`src/rtl/shift_sequencer.sv`:
```
// Multicycle sequencer for the RegDesloc shifter: load, step the shift in
// chunks of at most STEP_MAX bits, then pulse the result write.
module shift_sequencer #(
    parameter int STEP_MAX = 31
) (
    input  logic       clk,
    input  logic       reset,
    input  logic       start,
    input  logic [2:0] op,
    input  logic [4:0] shamt,
    input  logic [4:0] rs_amt,
    input  logic       abort,
    output logic [2:0] SHIFTER_control,
    output logic [4:0] SHIFTER_n,
    output logic       M_SHIFTER,
    output logic       result_wr,
    output logic       busy,
    output logic       done,
    output logic       err
);

    localparam logic [4:0] STEP = 5'(STEP_MAX);

    localparam logic [2:0] CTRL_HOLD = 3'b000;
    localparam logic [2:0] CTRL_LOAD = 3'b001;
    localparam logic [2:0] CTRL_LEFT = 3'b010;
    localparam logic [2:0] CTRL_SRL  = 3'b011;
    localparam logic [2:0] CTRL_SRA  = 3'b100;

    localparam logic [2:0] OP_SLL  = 3'b000;
    localparam logic [2:0] OP_SRL  = 3'b001;
    localparam logic [2:0] OP_SRA  = 3'b010;
    localparam logic [2:0] OP_SLLV = 3'b011;
    localparam logic [2:0] OP_SRLV = 3'b100;
    localparam logic [2:0] OP_SRAV = 3'b101;
    localparam logic [2:0] OP_LUI  = 3'b110;
    localparam logic [2:0] OP_ILL  = 3'b111;

    typedef enum logic [2:0] {
        S_IDLE,
        S_LOAD,
        S_SHIFT,
        S_DONE,
        S_ERR
    } state_e;

    state_e     state_q, state_d;
    logic [4:0] rem_q, rem_d;
    logic [2:0] op_q, op_d;
    logic [4:0] step;

    logic [2:0] ctrl_q, ctrl_d;
    logic [4:0] n_q, n_d;
    logic       msh_q, msh_d;
    logic       wr_q, wr_d;
    logic       busy_q, busy_d;
    logic       done_q, done_d;
    logic       err_q, err_d;

    // Direction and source are pure functions of the latched op.
    function automatic logic [2:0] dir_of(input logic [2:0] o);
        case (o)
            OP_SLL, OP_SLLV, OP_LUI: dir_of = CTRL_LEFT;
            OP_SRL, OP_SRLV:         dir_of = CTRL_SRL;
            OP_SRA, OP_SRAV:         dir_of = CTRL_SRA;
            default:                 dir_of = CTRL_HOLD;
        endcase
    endfunction

    function automatic logic [4:0] min_step(input logic [4:0] r);
        min_step = (r < STEP) ? r : STEP;
    endfunction

    assign step = min_step(rem_q);

    always_comb begin
        state_d = state_q;
        rem_d   = rem_q;
        op_d    = op_q;

        if (abort) begin
            state_d = S_IDLE;
            rem_d   = '0;
        end else begin
            case (state_q)
                S_IDLE: begin
                    if (start) begin
                        op_d = op;
                        case (op)
                            OP_SLL, OP_SRL, OP_SRA:    rem_d = shamt;
                            OP_SLLV, OP_SRLV, OP_SRAV: rem_d = rs_amt;
                            OP_LUI:                    rem_d = 5'd16;
                            default:                   rem_d = '0;
                        endcase
                        state_d = (op == OP_ILL) ? S_ERR : S_LOAD;
                    end
                end
                S_LOAD:  state_d = (rem_q != '0) ? S_SHIFT : S_DONE;
                S_SHIFT: begin
                    rem_d   = rem_q - step;
                    state_d = (rem_d == '0) ? S_DONE : S_SHIFT;
                end
                S_DONE:  state_d = S_IDLE;
                S_ERR:   state_d = S_IDLE;
                default: state_d = S_IDLE;
            endcase
        end
    end

    // Outputs are decoded from the next state so they register alongside it.
    always_comb begin
        ctrl_d = CTRL_HOLD;
        n_d    = '0;
        msh_d  = 1'b0;
        wr_d   = 1'b0;
        busy_d = 1'b0;
        done_d = 1'b0;
        err_d  = 1'b0;
        case (state_d)
            S_LOAD: begin
                ctrl_d = CTRL_LOAD;
                msh_d  = (op_d == OP_LUI);
                busy_d = 1'b1;
            end
            S_SHIFT: begin
                ctrl_d = dir_of(op_d);
                n_d    = min_step(rem_d);
                msh_d  = (op_d == OP_LUI);
                busy_d = 1'b1;
            end
            S_DONE: begin
                wr_d   = 1'b1;
                done_d = 1'b1;
                busy_d = 1'b1;
            end
            S_ERR: begin
                err_d  = 1'b1;
                done_d = 1'b1;
                busy_d = 1'b1;
            end
            default: ;
        endcase
    end

    always_ff @(posedge clk or negedge reset) begin
        if (!reset) begin
            state_q <= S_IDLE;
            rem_q   <= '0;
            op_q    <= '0;
            ctrl_q  <= CTRL_HOLD;
            n_q     <= '0;
            msh_q   <= 1'b0;
            wr_q    <= 1'b0;
            busy_q  <= 1'b0;
            done_q  <= 1'b0;
            err_q   <= 1'b0;
        end else begin
            state_q <= state_d;
            rem_q   <= rem_d;
            op_q    <= op_d;
            ctrl_q  <= ctrl_d;
            n_q     <= n_d;
            msh_q   <= msh_d;
            wr_q    <= wr_d;
            busy_q  <= busy_d;
            done_q  <= done_d;
            err_q   <= err_d;
        end
    end

    assign SHIFTER_control = ctrl_q;
    assign SHIFTER_n       = n_q;
    assign M_SHIFTER       = msh_q;
    assign result_wr       = wr_q;
    assign busy            = busy_q;
    assign done            = done_q;
    assign err             = err_q;

endmodule

```
`config.mk`:
```
export PLATFORM = asap7
export DESIGN_NAME = shift_sequencer
export DESIGN_NICKNAME = d
export VERILOG_FILES = /design/src/rtl/shift_sequencer.sv
export SDC_FILE = /design/constraint.sdc
export NUM_CORES = 1
export LEC_CHECK = 0
export BUFFER_PORTS_ARGS = -buffer_cell BUFx2_ASAP7_75t_R
export CAP_MARGIN = 20
export CORE_ASPECT_RATIO = 0.6
export CORE_MARGIN = 1
export CORE_UTILIZATION = 58
export CORNER = BC
export CTS_CLUSTER_DIAMETER = 40
export DETAILED_ROUTE_END_ITERATION = 10
export PLACE_DENSITY = 0.92
export SLEW_MARGIN = 20
export SYNTH_ARGS = -nofsm -noshare
export SYNTH_HDL_FRONTEND = slang
export SYNTH_SLANG_ARGS = --single-unit
```
`constraint.sdc`:
```
# times in ps, capacitances in fF
create_clock -name clk -period 455 [get_ports clk]
set_input_delay 91 -clock clk [delete_from_list [all_inputs] [get_ports clk]]
set_output_delay 91 -clock clk [all_outputs]
set_load 1 [all_outputs]
```
## Word-level counts from Yosys, hierarchy flattened

Cells that the tools add are included.

- Magnitude comparators: 2
- Equal/unequal tests: 19
- Reductions and logical operators: 13
- Add/sub/neg operators: 1
- Multiplexer cells: 23

Operator list:

| operator | number |
|---|---|
| 5-bit two-way mux | 5 |
| 3-bit == test, second input constant | 8 |
| 3-bit by 2-bit == test with 1-bit output, second input constant | 7 |
| 3-bit two-way mux | 6 |
| 3-bit case mux with 3 select lines | 2 |
| 5-bit case mux with 3 select lines | 1 |
| 3-bit by 1-bit == test with 1-bit output, second input constant | 4 |
| 5-bit less-than comparator, second input constant | 2 |
| 5-bit case mux with 2 select lines | 1 |
| 3-bit zero test | 3 |
| 3-bit OR reduction | 3 |
| 2-bit OR reduction | 4 |
| 1-bit two-way mux | 7 |
| 3-bit case mux with 2 select lines | 1 |
| 5-bit zero test | 1 |
| 5-bit nonzero test | 1 |
| 5-bit subtractor | 1 |
| 4-bit OR reduction | 1 |

- Output and inout port bits: 13
- Register bits after elaboration: 24
- Word-level logic and storage cells: 68
- Input bits: 17

## Longest topological paths before layout

Gate-level depths: netlist of the first run.

- Depth after elaboration: 10
- Depth in mapped cells: 7
- Mapped depth without buffers: 5

## Worst setup path before layout of the first run

OpenSTA, ideal clock, no wires.

- Path type: input-to-reg
- Start: input port op[1]
- End: register n_q[1] (netlist: SHIFTER_n[1])
- Path buffers: 1
- Data arrival time: 191.8 ps
- Setup time: 14.5 ps
- Required time: 440.5 ps
- Setup slack: 248.6 ps
- Cell stages on the path: 6
- Cells stage by stage: AND2x4 -> AOI21x1 -> AND3x2 -> AO32x1 -> BUFx6f -> AND2x4

- Word-level cells in the longest chain between the ends: 9

Ends and longest elaborated chain:

| what | line | source |
|---|---|---|
| from (decl) | 9 | `input logic [2:0] op,` |
| 3-bit by 2-bit == test with 1-bit output (tied with other cells) | 89 | `case (op)` |
| 3-bit OR reduction | 89 |  |
| 5-bit case mux with 3 select lines * | 89 |  |
| 5-bit two-way mux * | 87 | `if (start) begin` |
| 5-bit case mux with 2 select lines * | 85 | `case (state_q)` |
| 5-bit two-way mux * | 81 | `if (abort) begin` |
| named net rem_d[1] | 48 | `logic [4:0] rem_q, rem_d;` |
| 5-bit less-than comparator | 71 | `min_step = (r < STEP) ? r : STEP;` |
| 5-bit two-way mux * | 71 |  |
| 5-bit two-way mux * | 119 | `case (state_d)` |
| named net n_d[1] | 53 | `logic [4:0] n_q, n_d;` |
| to (signal assigned) | 162 | `n_q <= n_d;` |
| to (decl) | 53 |  |

The timed path passes the listed nets; every way through them passes the cells marked *.

==> results.yml, run 1 <==
finish:
  mostFrequentLayoutCells: "32 x BUFx2, 26 x INVx1, 23 x DFFASRHQNx1, 23 x TIEHIx1, 12 x AND2x2"
  syn_to_final_growth_pct: 18.2
  final_common_cell: "BUFx2"
  nNetsFinal: 205
  finish.utilization_pct: 71.5
  layout-drive-gt1-share_pct: 38.0
  diodes: 0
  final_area_um2: 22.9
  final_cells: 219
clocking:
  clk_pin_slew_ps: 31
  clock_sinks: 23
  cts_htree_levels: 1
  hold_buffers: 0
  postCtsSetupBuffers: 0
  cts_tree: "done"
  cts_buffer_depth: 2
  cts_made_buffers: 3
  cts_resized: 0
  insertion_delay_ps: 37
  cts-root-buf: "BUFx2"
hold_path:
  hp-start: "rem_q[0]$_DFF_PN0_"
  hold_path_class: "flip-flop to flip-flop"
  whs_endpoint: "rem_q[0]$_DFF_PN0_"
  hold_depth: 2
logic_synthesis:
  synth_comb_area_leader: "compound AO/OA/AOI/OAI gates"
  synth_flop_cell: "DFFASRHQNx1"
  synth_top_area_cell: "DFFASRHQNx1"
  synth_top_area_share_pct: 45.1
  synth_area_um2: 19.3
  postSynthCellCount: 139
  synthSimpleGateAreaFrac_pct: 19.2
  post_synth_fa_ha_maj_area_fraction_pct: 0
  yosysSeqAreaShare_pct: 45.1
  synth-xor-area-share_pct: 1.66
  ys_types: 27
  postSynthAreaPerCell_um2: 0.139
  ys_ff_latch: 23
  synth-compound-area-share_pct: 21.9
  synth_area_leaders: "DFFASRHQNx1 45%, INVx1 5.9%, AND2x2 5.4%, AO22x1 5.4%, OA21x2 4.7%"
  async_flop_share_pct: 100
  ys_warn_count: 1
timing:
  finalHoldViolations: 0
  grt_setup_unrepaired: "false"
  period_needed_ps: 213
  drv_slew: 0
  clock.fmax_mhz: 4700
  relSlewSlack_pct: 77.0
  final.period_utilization_pct: 46.8
  fin_setup_tns_ps: 0
  tightest_slew_ps: 73.6
  setup_viol: 0
  setup_slack_ps: 242
  fin_skew_ps: 4.24
route:
  drt-initial-drc-count: 39
  drt_pass1_iterations: 2
  vias_per_cell: 6.44
  postRouteWirelength_um: 352
  vias: 1410
  route.antenna.remaining_nets: 0
  drc: 0
  wire_per_inst_um: 1.61
floorplan:
  start_util_pct: 60.5
  rows: 16
  dieHeight_um: 6.47
  coreArea_um2: 32.0
  num_io_pins: 30
  dieArea_um2: 61.2
  die_w_um: 9.46
status:
  outcome: "finished, final reports clean"
worst_setup_path:
  worstSetupPathType: "flip-flop to output pin"
  worstPathRequired_ps: 364
  cp-end-kind: "output pin"
  r2r_setup_slack_ps: 267
  r2r_cells: 5
  crit_arrival_ps: 122
  worstSetupStartpointType: "flip-flop"
  reg2reg_from: "state_q[0]$_DFF_PN0_"
  r2r-end: "SHIFTER_control[2]$_DFF_PN0_"
  timing.critical_path.from: "state_q[2]$_DFF_PN0_"
  cp_max_fo: 5
global_route:
  grt_max_degree: 24
  grt_pass1_wl_um: 615
  grt_overflow: 0
  grtUsageTotal_pct: 7.77
  grt_pass1_vias: 1382
power_and_ir_drop:
  power_leakage_nw: 11.2
  p_per_area_nw_per_um2: 7580
  worst_ir_drop_vdd_mv: 1.96
placement:
  place_ws_ps: 222
  dp_cells: 215
  portBuffers: 29
  routabilityCongestion: 0.562
  place_area_um2: 22.4
  dp_hpwl_um: 279
job:
  maxCapViolCount: 0
[critical path, cell delays in order, from the launching register on]
cell and delay, ps:
DFFASRHQNx1 62, INVx4 9, BUFx2 14
[power by group]
group | switching (mW) | total [mW] | internal [mW] | leakage (nW)
registers | 0.00723 | 0.0677 | 0.0605 | 2.42
logic | 0.0273 | 0.0578 | 0.0305 | 8.39
clock network | 0.0239 | 0.0478 | 0.0239 | 0.359
total | 0.0584 | 0.173 | 0.115 | 11.2
[worst max-delay path by stage]
stage               slack [ps]  depth (start not counted)                     end
floorplan                  249                          6  SHIFTER_n[1]$_DFF_PN0_
global placement           226                          6  SHIFTER_n[1]$_DFF_PN0_
detailed placement         222                          6  SHIFTER_n[2]$_DFF_PN0_
CTS                        243                          2                     err
global route               240                          2                     err
finish                     242                          2                     err
[flip-flops by register name (all words and copies together) (netlist names)]
signal / count
op_q: 3
busy: 1
done: 1
rem_q: 5
SHIFTER_control: 3
result_wr: 1
state_q: 3
M_SHIFTER: 1
SHIFTER_n: 5
[cell families after synthesis]
family / after synthesis
and+or+nand+nor: 39
AOI/OAI and AO/OA: 38
buffers and inverters: 36
DFF: 23
xor gates and xnor gates: 2
other: 1
[layout make-up]
| class | instances | area, um2 |
|---|---|---|
| clock buffer | 4 | 0.452 |
| fill | 178 | 9.10 |
| inverter | 29 | 1.36 |
| multi-input combinational | 79 | 8.28 |
| sequential | 23 | 8.72 |
| tap | 32 | 0.933 |
| tie | 23 | 1.01 |
| timing repair buffer | 29 | 2.11 |
[routing by layer]
layer | part of all wire [%] | wire length, um | track usage [%] | vias to the layer above
M1 | - | - | - | 531
M2 | 33 | 116 | 16.1 | 745
M3 | 51 | 179 | 17.2 | 118
M4 | 13 | 45 | 2.55 | 16
M5 | 3.1 | 11 | 1.87 | 0
M6 | 0 | 0 | 0 | 0
M7 | 0 | 0 | 0 | -
[per-stage QoR]
step           hold WS, ps  power, mW
6_report              55.1      0.173
3_3_place_gp          54.5      0.125
2_1_floorplan         52.4      0.117
3_5_place_dp          55.1      0.126
4_1_cts               55.2      0.173
5_1_grt               56.8      0.179
[synthesized netlist by cell type (all sizes together) (2+ instances only)]
| cell | count |
|---|---|
| AO22 | 8 |
| OA21 | 9 |
| OAI21 | 2 |
| BUF | 7 |
| NAND2 | 5 |
| XOR2 | 2 |
| INV | 29 |
| OA211 | 4 |
| AND3 | 11 |
| AND2 | 16 |
| AO32 | 5 |
| DFFASRHQN | 23 |
| OR2 | 3 |
| AO21 | 8 |
No activity file was read; power rests on OpenSTA's default activity.
==> inputs of run 2 (changes only) <==
- ABC_AREA: default -> 1
- CORE_UTILIZATION: 58 -> 56
- PLACE_DENSITY: 0.92 -> 0.89
- clock period: 455 -> 210 ps (I/O delays scaled with it)
==> run 2 against run 1 <==
Against the previous run:
- sequential share of layout area is 3.9 points lower
- global-route usage is 1.0 points lower
- register-to-register slack worse by 250 ps
- critical endpoint is now SHIFTER_control[0]$_DFF_PN0_
- sequential cell count stayed put
- core utilization is 1.2 points lower
- worst setup slack worse by 220 ps
- clock power is 120% higher
- critical path type is now flip-flop to flip-flop
- synthesized cell count is 12% higher
==> results.yml, run 2 <==
status:
  outcome: "finished, final reports clean"
route:
  vias_per_cell: 5.56
  wl_m3_um: 131
  m2Wirelength_um: 139
  wl_m4_um: 49
  vias: 1352
  drt-initial-drc-count: 27
  route.antenna.remaining_nets: 0
  drc: 0
  drt_pass1_iterations: 2
  wire_per_inst_um: 1.36
  postRouteWirelength_um: 331
power_and_ir_drop:
  power.switching_uw: 184
  combPwrFrac_pct: 40.8
  p_per_area_nw_per_um2: 16700
  internal_power_uw: 240
  power_leakage_nw: 11.5
  seqPwrFrac_pct: 34.5
  worst_ir_drop_vdd_mv: 4.09
  clkPwrFrac_pct: 24.7
  p_sw_share_pct: 43.5
  power.total_uw: 424
timing:
  hold_ws_ps: 9.52
  clock.fmax_mhz: 5280
  setup_slack_ps: 20.6
  drv_slew: 0
  fin_setup_tns_ps: 0
  setup_viol: 0
  period_needed_ps: 189
  finalHoldViolations: 0
  grt_setup_unrepaired: "false"
  relSlewSlack_pct: 76.4
  final.period_utilization_pct: 90.2
  fin_skew_ps: 2.89
  tightest_slew_ps: 75.4
logic_synthesis:
  yosysSeqAreaShare_pct: 41.4
  synth_area_leaders: "DFFASRHQNx1 41%, OAI21x1 9.4%, INVx1 7.5%, NAND2x1 5.8%, AOI21x1 5.5%"
  postSynthAreaPerCell_um2: 0.136
  synth_flop_cell: "DFFASRHQNx1"
  synth_top_area_cell: "DFFASRHQNx1"
  synth_area_um2: 21.1
  ys_types: 20
  synth_commonest_cells: "36 x INVx1, 23 x DFFASRHQNx1, 17 x OAI21x1"
  postSynthCellCount: 155
  ys_warn_count: 1
  async_flop_share_pct: 100
  synth_top_area_share_pct: 41.4
  ys_ff_latch: 23
  synth_most_common_cell: "INVx1"
floorplan:
  num_io_pins: 30
  dieHeight_um: 6.75
  coreArea_um2: 36.2
  start_util_pct: 58.2
  rows: 17
  die_w_um: 9.92
  dieArea_um2: 66.9
clocking:
  cts-root-buf: "BUFx2"
  insertion_delay_ps: 36
  cts_buffer_depth: 2
  clk_pin_slew_ps: 31
  cts_htree_levels: 1
  postCtsSetupBuffers: 0
  clock_sinks: 23
  cts_resized: 0
  cts_made_buffers: 3
  hold_buffers: 0
  cts_tree: "done"
worst_setup_path:
  worstSetupStartpointType: "flip-flop"
  worstPathRequired_ps: 235
  cp_cell_sequence: "NAND2x2 -> NOR2x2 -> NAND2x2 -> OAI21x1 -> NAND2x2 -> NAND2x1 -> OAI21x1"
  cp_max_fo: 5
  critical_path.slowest_cell: "DFFASRHQNx1"
  crit_cells: 7
  crit_buf_inv: 0
  r2r_cells: 7
  critical_path.top_delay_family: "simple AND/OR/NAND/NOR gates"
  crit_top_cell: "NAND2x2"
  crit_arrival_ps: 214
  worstSetupPathType: "flip-flop to flip-flop"
  timing.critical_path.from: "state_q[0]$_DFF_PN0_"
  reg2reg_from: "state_q[0]$_DFF_PN0_"
  cp-end-kind: "flip-flop"
  max_stage_delay_ps: 68
global_route:
  top_usage_layer: "M2"
  grt_pass1_wl_um: 564
  grt_pass1_vias: 1249
  gr-usage-m3_pct: 10.7
  globalRoutem2Util_pct: 17.4
  grt_overflow: 0
  m4_usage_pct: 3.09
  grtUsageTotal_pct: 6.76
  grt_max_degree: 24
placement:
  place_area_um2: 25.0
  portBuffers: 29
  dp_hpwl_um: 286
  place_ws_ps: 25.5
  dp_cells: 239
  routabilityCongestion: 0.508
finish:
  finish.utilization_pct: 70.3
  syn_to_final_growth_pct: 20.8
  mostFrequentLayoutCells: "36 x INVx1, 32 x BUFx2, 23 x DFFASRHQNx1, 23 x TIEHIx1, 17 x OAI21x1"
  final_common_cell: "INVx1"
  diodes: 0
  final_area_um2: 25.4
  nNetsFinal: 227
  final_cells: 243
  layout-drive-gt1-share_pct: 25.8
job:
  maxCapViolCount: 0
hold_path:
  hold_path_class: "input pin to asynchronous set/reset pin"
[run 2: cell count changes after synthesis, moves of 8 or more]
cell     change
NOR2x1      +11
NAND2x1      +9
INVx1       +10
AO22x1       -8
AOI21x1      +9
OAI21x1     +15
AND3x1      -10
OA21x2       -9
[run 2: cell type report]
class	instances	area, um2
clock buffer	4	0.452
timing repair buffer	30	2.20
tie	23	1.01
tap	34	0.991
sequential	23	8.72
inverter	40	1.85
fill	196	10.7
multi-input combinational	89	10.2
[run 2: metal layers]
metal	vias up	part of all wire, %
M1	554	-
M2	698	42
M3	88	40
M4	12	15
M5	0	3.0
M6	0	0
M7	-	0
[run 2: power groups by stage]
| stage | Sequential, mW | Combinational (mW) | Clock (mW) |
|---|---|---|---|
| finish | 0.146 | 0.173 | 0.105 |
| global route | 0.147 | 0.182 | 0.108 |
| CTS | 0.146 | 0.174 | 0.105 |
| detailed placement | 0.149 | 0.174 | 0 |
| global placement | 0.150 | 0.172 | 0 |
| floorplan | 0.145 | 0.149 | 0 |
[run 2: worst paths after layout]
path	slack (ps)	endpoint
setup / recovery	21	SHIFTER_control[0]$_DFF_PN0_
setup reg to reg	21	SHIFTER_control[0]$_DFF_PN0_
hold reg to reg	54	op_q[1]$_DFF_PN0_
min in group clk	25	op_q[0]$_DFF_PN0_
max in group asynchronous	181	SHIFTER_n[0]$_DFF_PN0_
hold / removal	10	op_q[2]$_DFF_PN0_
[run 2: cells by family (layout without fill, tap and decap cells)]
kind of cell / after synthesis / after routing / synth area share, %
buffers and inverters: 42 / 74 / 9.83
other: 1 / 23 / 0.208
AND/OR/NAND/NOR: 58 / 58 / 31.9
AO/OA/AOI/OAI: 31 / 31 / 16.6
flip-flops: 23 / 23 / 41.4
==> inputs of run 3 (changes only) <==
--- a/config.mk
+++ b/config.mk
@@ -11,9 +11,10 @@
 export CORE_ASPECT_RATIO = 0.6
 export CORE_MARGIN = 1
-export CORE_UTILIZATION = 56
+export CORE_UTILIZATION = 50
 export CORNER = BC
 export CTS_CLUSTER_DIAMETER = 40
 export DETAILED_ROUTE_END_ITERATION = 10
-export PLACE_DENSITY = 0.89
+export GPL_TIMING_DRIVEN = 1
+export PLACE_DENSITY = 0.85
 export SLEW_MARGIN = 20
 export SYNTH_ARGS = -nofsm -noshare
==> constraint.sdc (replaced) <==
# times in ps, capacitances in fF
create_clock -name clk -period 166 [get_ports clk]
set_input_delay 8.3 -clock clk [delete_from_list [all_inputs] [get_ports clk]]
set_output_delay 8.3 -clock clk [all_outputs]
set_load 1 [all_outputs]
==> run 3 against run 2 <==
Against the previous run:
- the flow now finishes with violations (setup timing)
- critical path depth unchanged
- non-clock buffer count rose by 22
- largest cell class unchanged
- global-route usage increased by 0.050 points
- total power is 39% higher
- via count is 5.4% higher
- largest power group unchanged
==> results.yml, run 3 (synthesis results as in run 2) <==
status:
  outcome: "complete, but fails checks"
  violations: "setup timing"
worst_setup_path:
  timing.critical_path.from: "state_q[0]$_DFF_PN0_"
  r2r-end: "SHIFTER_control[2]$_DFF_PN0_"
  worstSetupStartpointType: "flip-flop"
  setup.worst_path.end: "SHIFTER_control[2]$_DFF_PN0_"
  cp_max_fo: 8
  worstPathRequired_ps: 189
  r2r_setup_slack_ps: -4
  crit_arrival_ps: 193
  worstSetupPathType: "flip-flop to flip-flop"
  reg2reg_from: "state_q[0]$_DFF_PN0_"
  r2r_cells: 7
  cp-end-kind: "flip-flop"
finish:
  layout-drive-gt1-share_pct: 34.2
  fill_cells: 210
  mostFrequentLayoutCells: "38 x BUFx2, 36 x INVx1, 23 x DFFASRHQNx1, 23 x TIEHIx1, 17 x OAI21x1"
  nNetsFinal: 249
  syn_to_final_growth_pct: 31.9
  final_cells: 267
  final_common_cell: "BUFx2"
  diodes: 0
clocking:
  cts_buffer_depth: 2
  clk_pin_slew_ps: 29
  cts-root-buf: "BUFx2"
  cts_htree_levels: 1
  clock_sinks: 23
  cts_made_buffers: 3
  cts_tree: "done"
  insertion_delay_ps: 36
route:
  wire_per_inst_um: 1.40
  drt_pass1_iterations: 2
  vias: 1425
  vias_per_cell: 5.34
  postRouteWirelength_um: 375
  drc: 0
  drt-initial-drc-count: 21
  route.antenna.remaining_nets: 0
timing:
  final.period_utilization_pct: 102
  grt_setup_unrepaired: "true"
  drv_slew: 0
  tightest_slew_ps: 76.2
  setup_viol: 8
  setup_slack_ps: -4.13
  fin_skew_ps: 3.39
  clock.fmax_mhz: 5880
  finalHoldViolations: 0
  period_needed_ps: 170
  relSlewSlack_pct: 76.2
floorplan:
  rows: 18
  coreArea_um2: 40.4
  die_w_um: 10.4
  dieArea_um2: 72.9
  num_io_pins: 30
  start_util_pct: 52.1
  dieHeight_um: 7.03
placement:
  dp_hpwl_um: 302
  portBuffers: 29
  dp_cells: 249
  routabilityCongestion: 0.534
global_route:
  grtUsageTotal_pct: 6.81
  grt_max_degree: 24
  grt_overflow: 0
  grt_pass1_wl_um: 637
  grt_pass1_vias: 1366
power_and_ir_drop:
  worst_ir_drop_vdd_mv: 8.30
  p_per_area_nw_per_um2: 21200
  power_leakage_nw: 14.0
  power.total_uw: 590
job:
  maxCapViolCount: 0
hold_path:
  hold_path_class: "input pin to asynchronous set/reset pin"
run 3: cell count changes in the layout (fill, tap and decap cells not counted), moves of 2 or more:
cell | previous run | this run
BUFx6f | 0 | 5
BUFx3 | 1 | 12
BUFx2 | 32 | 38
NAND2x2 | 6 | 8
NAND2x1 | 14 | 12
run 3: timing repair:
item,4_1_cts,5_1_grt
pin swaps,13,2
hold buffers,6,0
resized for setup,4,0
setup endpoints to repair,9,9
endpoints found under the hold margin,27,0
setup buffers,7,1
run 3: worst min-delay path by stage:
stage	start	end	slack (ps)	cells past startpoint
6_report	reset	op_q[1]$_DFF_PN0_	0.5	3
5_1_grt	rs_amt[1]	rem_q[1]$_DFF_PN0_	0.3	5
4_1_cts	rs_amt[1]	rem_q[1]$_DFF_PN0_	0.3	5
3_5_place_dp	reset	op_q[1]$_DFF_PN0_	21	1
3_3_place_gp	reset	op_q[1]$_DFF_PN0_	20	1
2_1_floorplan	reset	M_SHIFTER$_DFF_PN0_	-9	0
run 3: area by class of cell:
| class | count | area (um2) | area share (%) |
|---|---|---|---|
| Inverter | 40 | 1.87 | 6.72 |
| Tie cell | 23 | 1.01 | 3.62 |
| Timing Repair Buffer | 52 | 4.33 | 15.6 |
| Tap cell | 36 | 1.05 | 3.78 |
| Clock buffer | 4 | 0.452 | 1.63 |
| Sequential cell | 23 | 8.72 | 31.4 |
| Multi-Input combinational cell | 89 | 10.4 | 37.3 |
run 3: through the flow:
step | instance area [um2] | TNS [ps] | hold WS (ps) | util (%) | setup WS (ps)
global route | 27.8 | -65.3 | 0.329 | 68.7 | -8.88
global placement | 26.0 | -16.2 | 20.4 | 64.2 | -2.55
floorplan | 22.0 | -20.4 | -8.60 | - | -6.97
finish | 27.8 | -19.6 | 0.529 | 68.7 | -4.13
CTS | 27.7 | -11.2 | 0.339 | 68.5 | -2.47
detailed placement | 26.0 | -32.8 | 21.3 | 64.2 | -4.34
run 3: where the power goes:
| part | leakage [nW] | switching (mW) | internal, mW | total [mW] |
|---|---|---|---|---|
| sequential | 2.40 | 0.0148 | 0.165 | 0.180 |
| combinational | 11.3 | 0.167 | 0.113 | 0.280 |
| clock | 0.359 | 0.0643 | 0.0656 | 0.130 |
| total | 14.0 | 0.246 | 0.344 | 0.590 |
run 3: per-layer routing:
metal	routed length [um]	track usage [%]	share of wire, %
M6	0	0	0
M4	37	2.25	9.9
M7	0	0	0
M3	171	12.8	46
M2	160	16.9	43
M5	6	1.37	1.6
run 3: worst max-delay path: stages, from the launching register on:
cell and delay [ps]:
DFFASRHQNx1 46, BUFx6f 18, NAND3x2 24, NOR3x1 16
NOR2x1 17, NAND3x1 11, BUFx3 15, AOI21x1 7
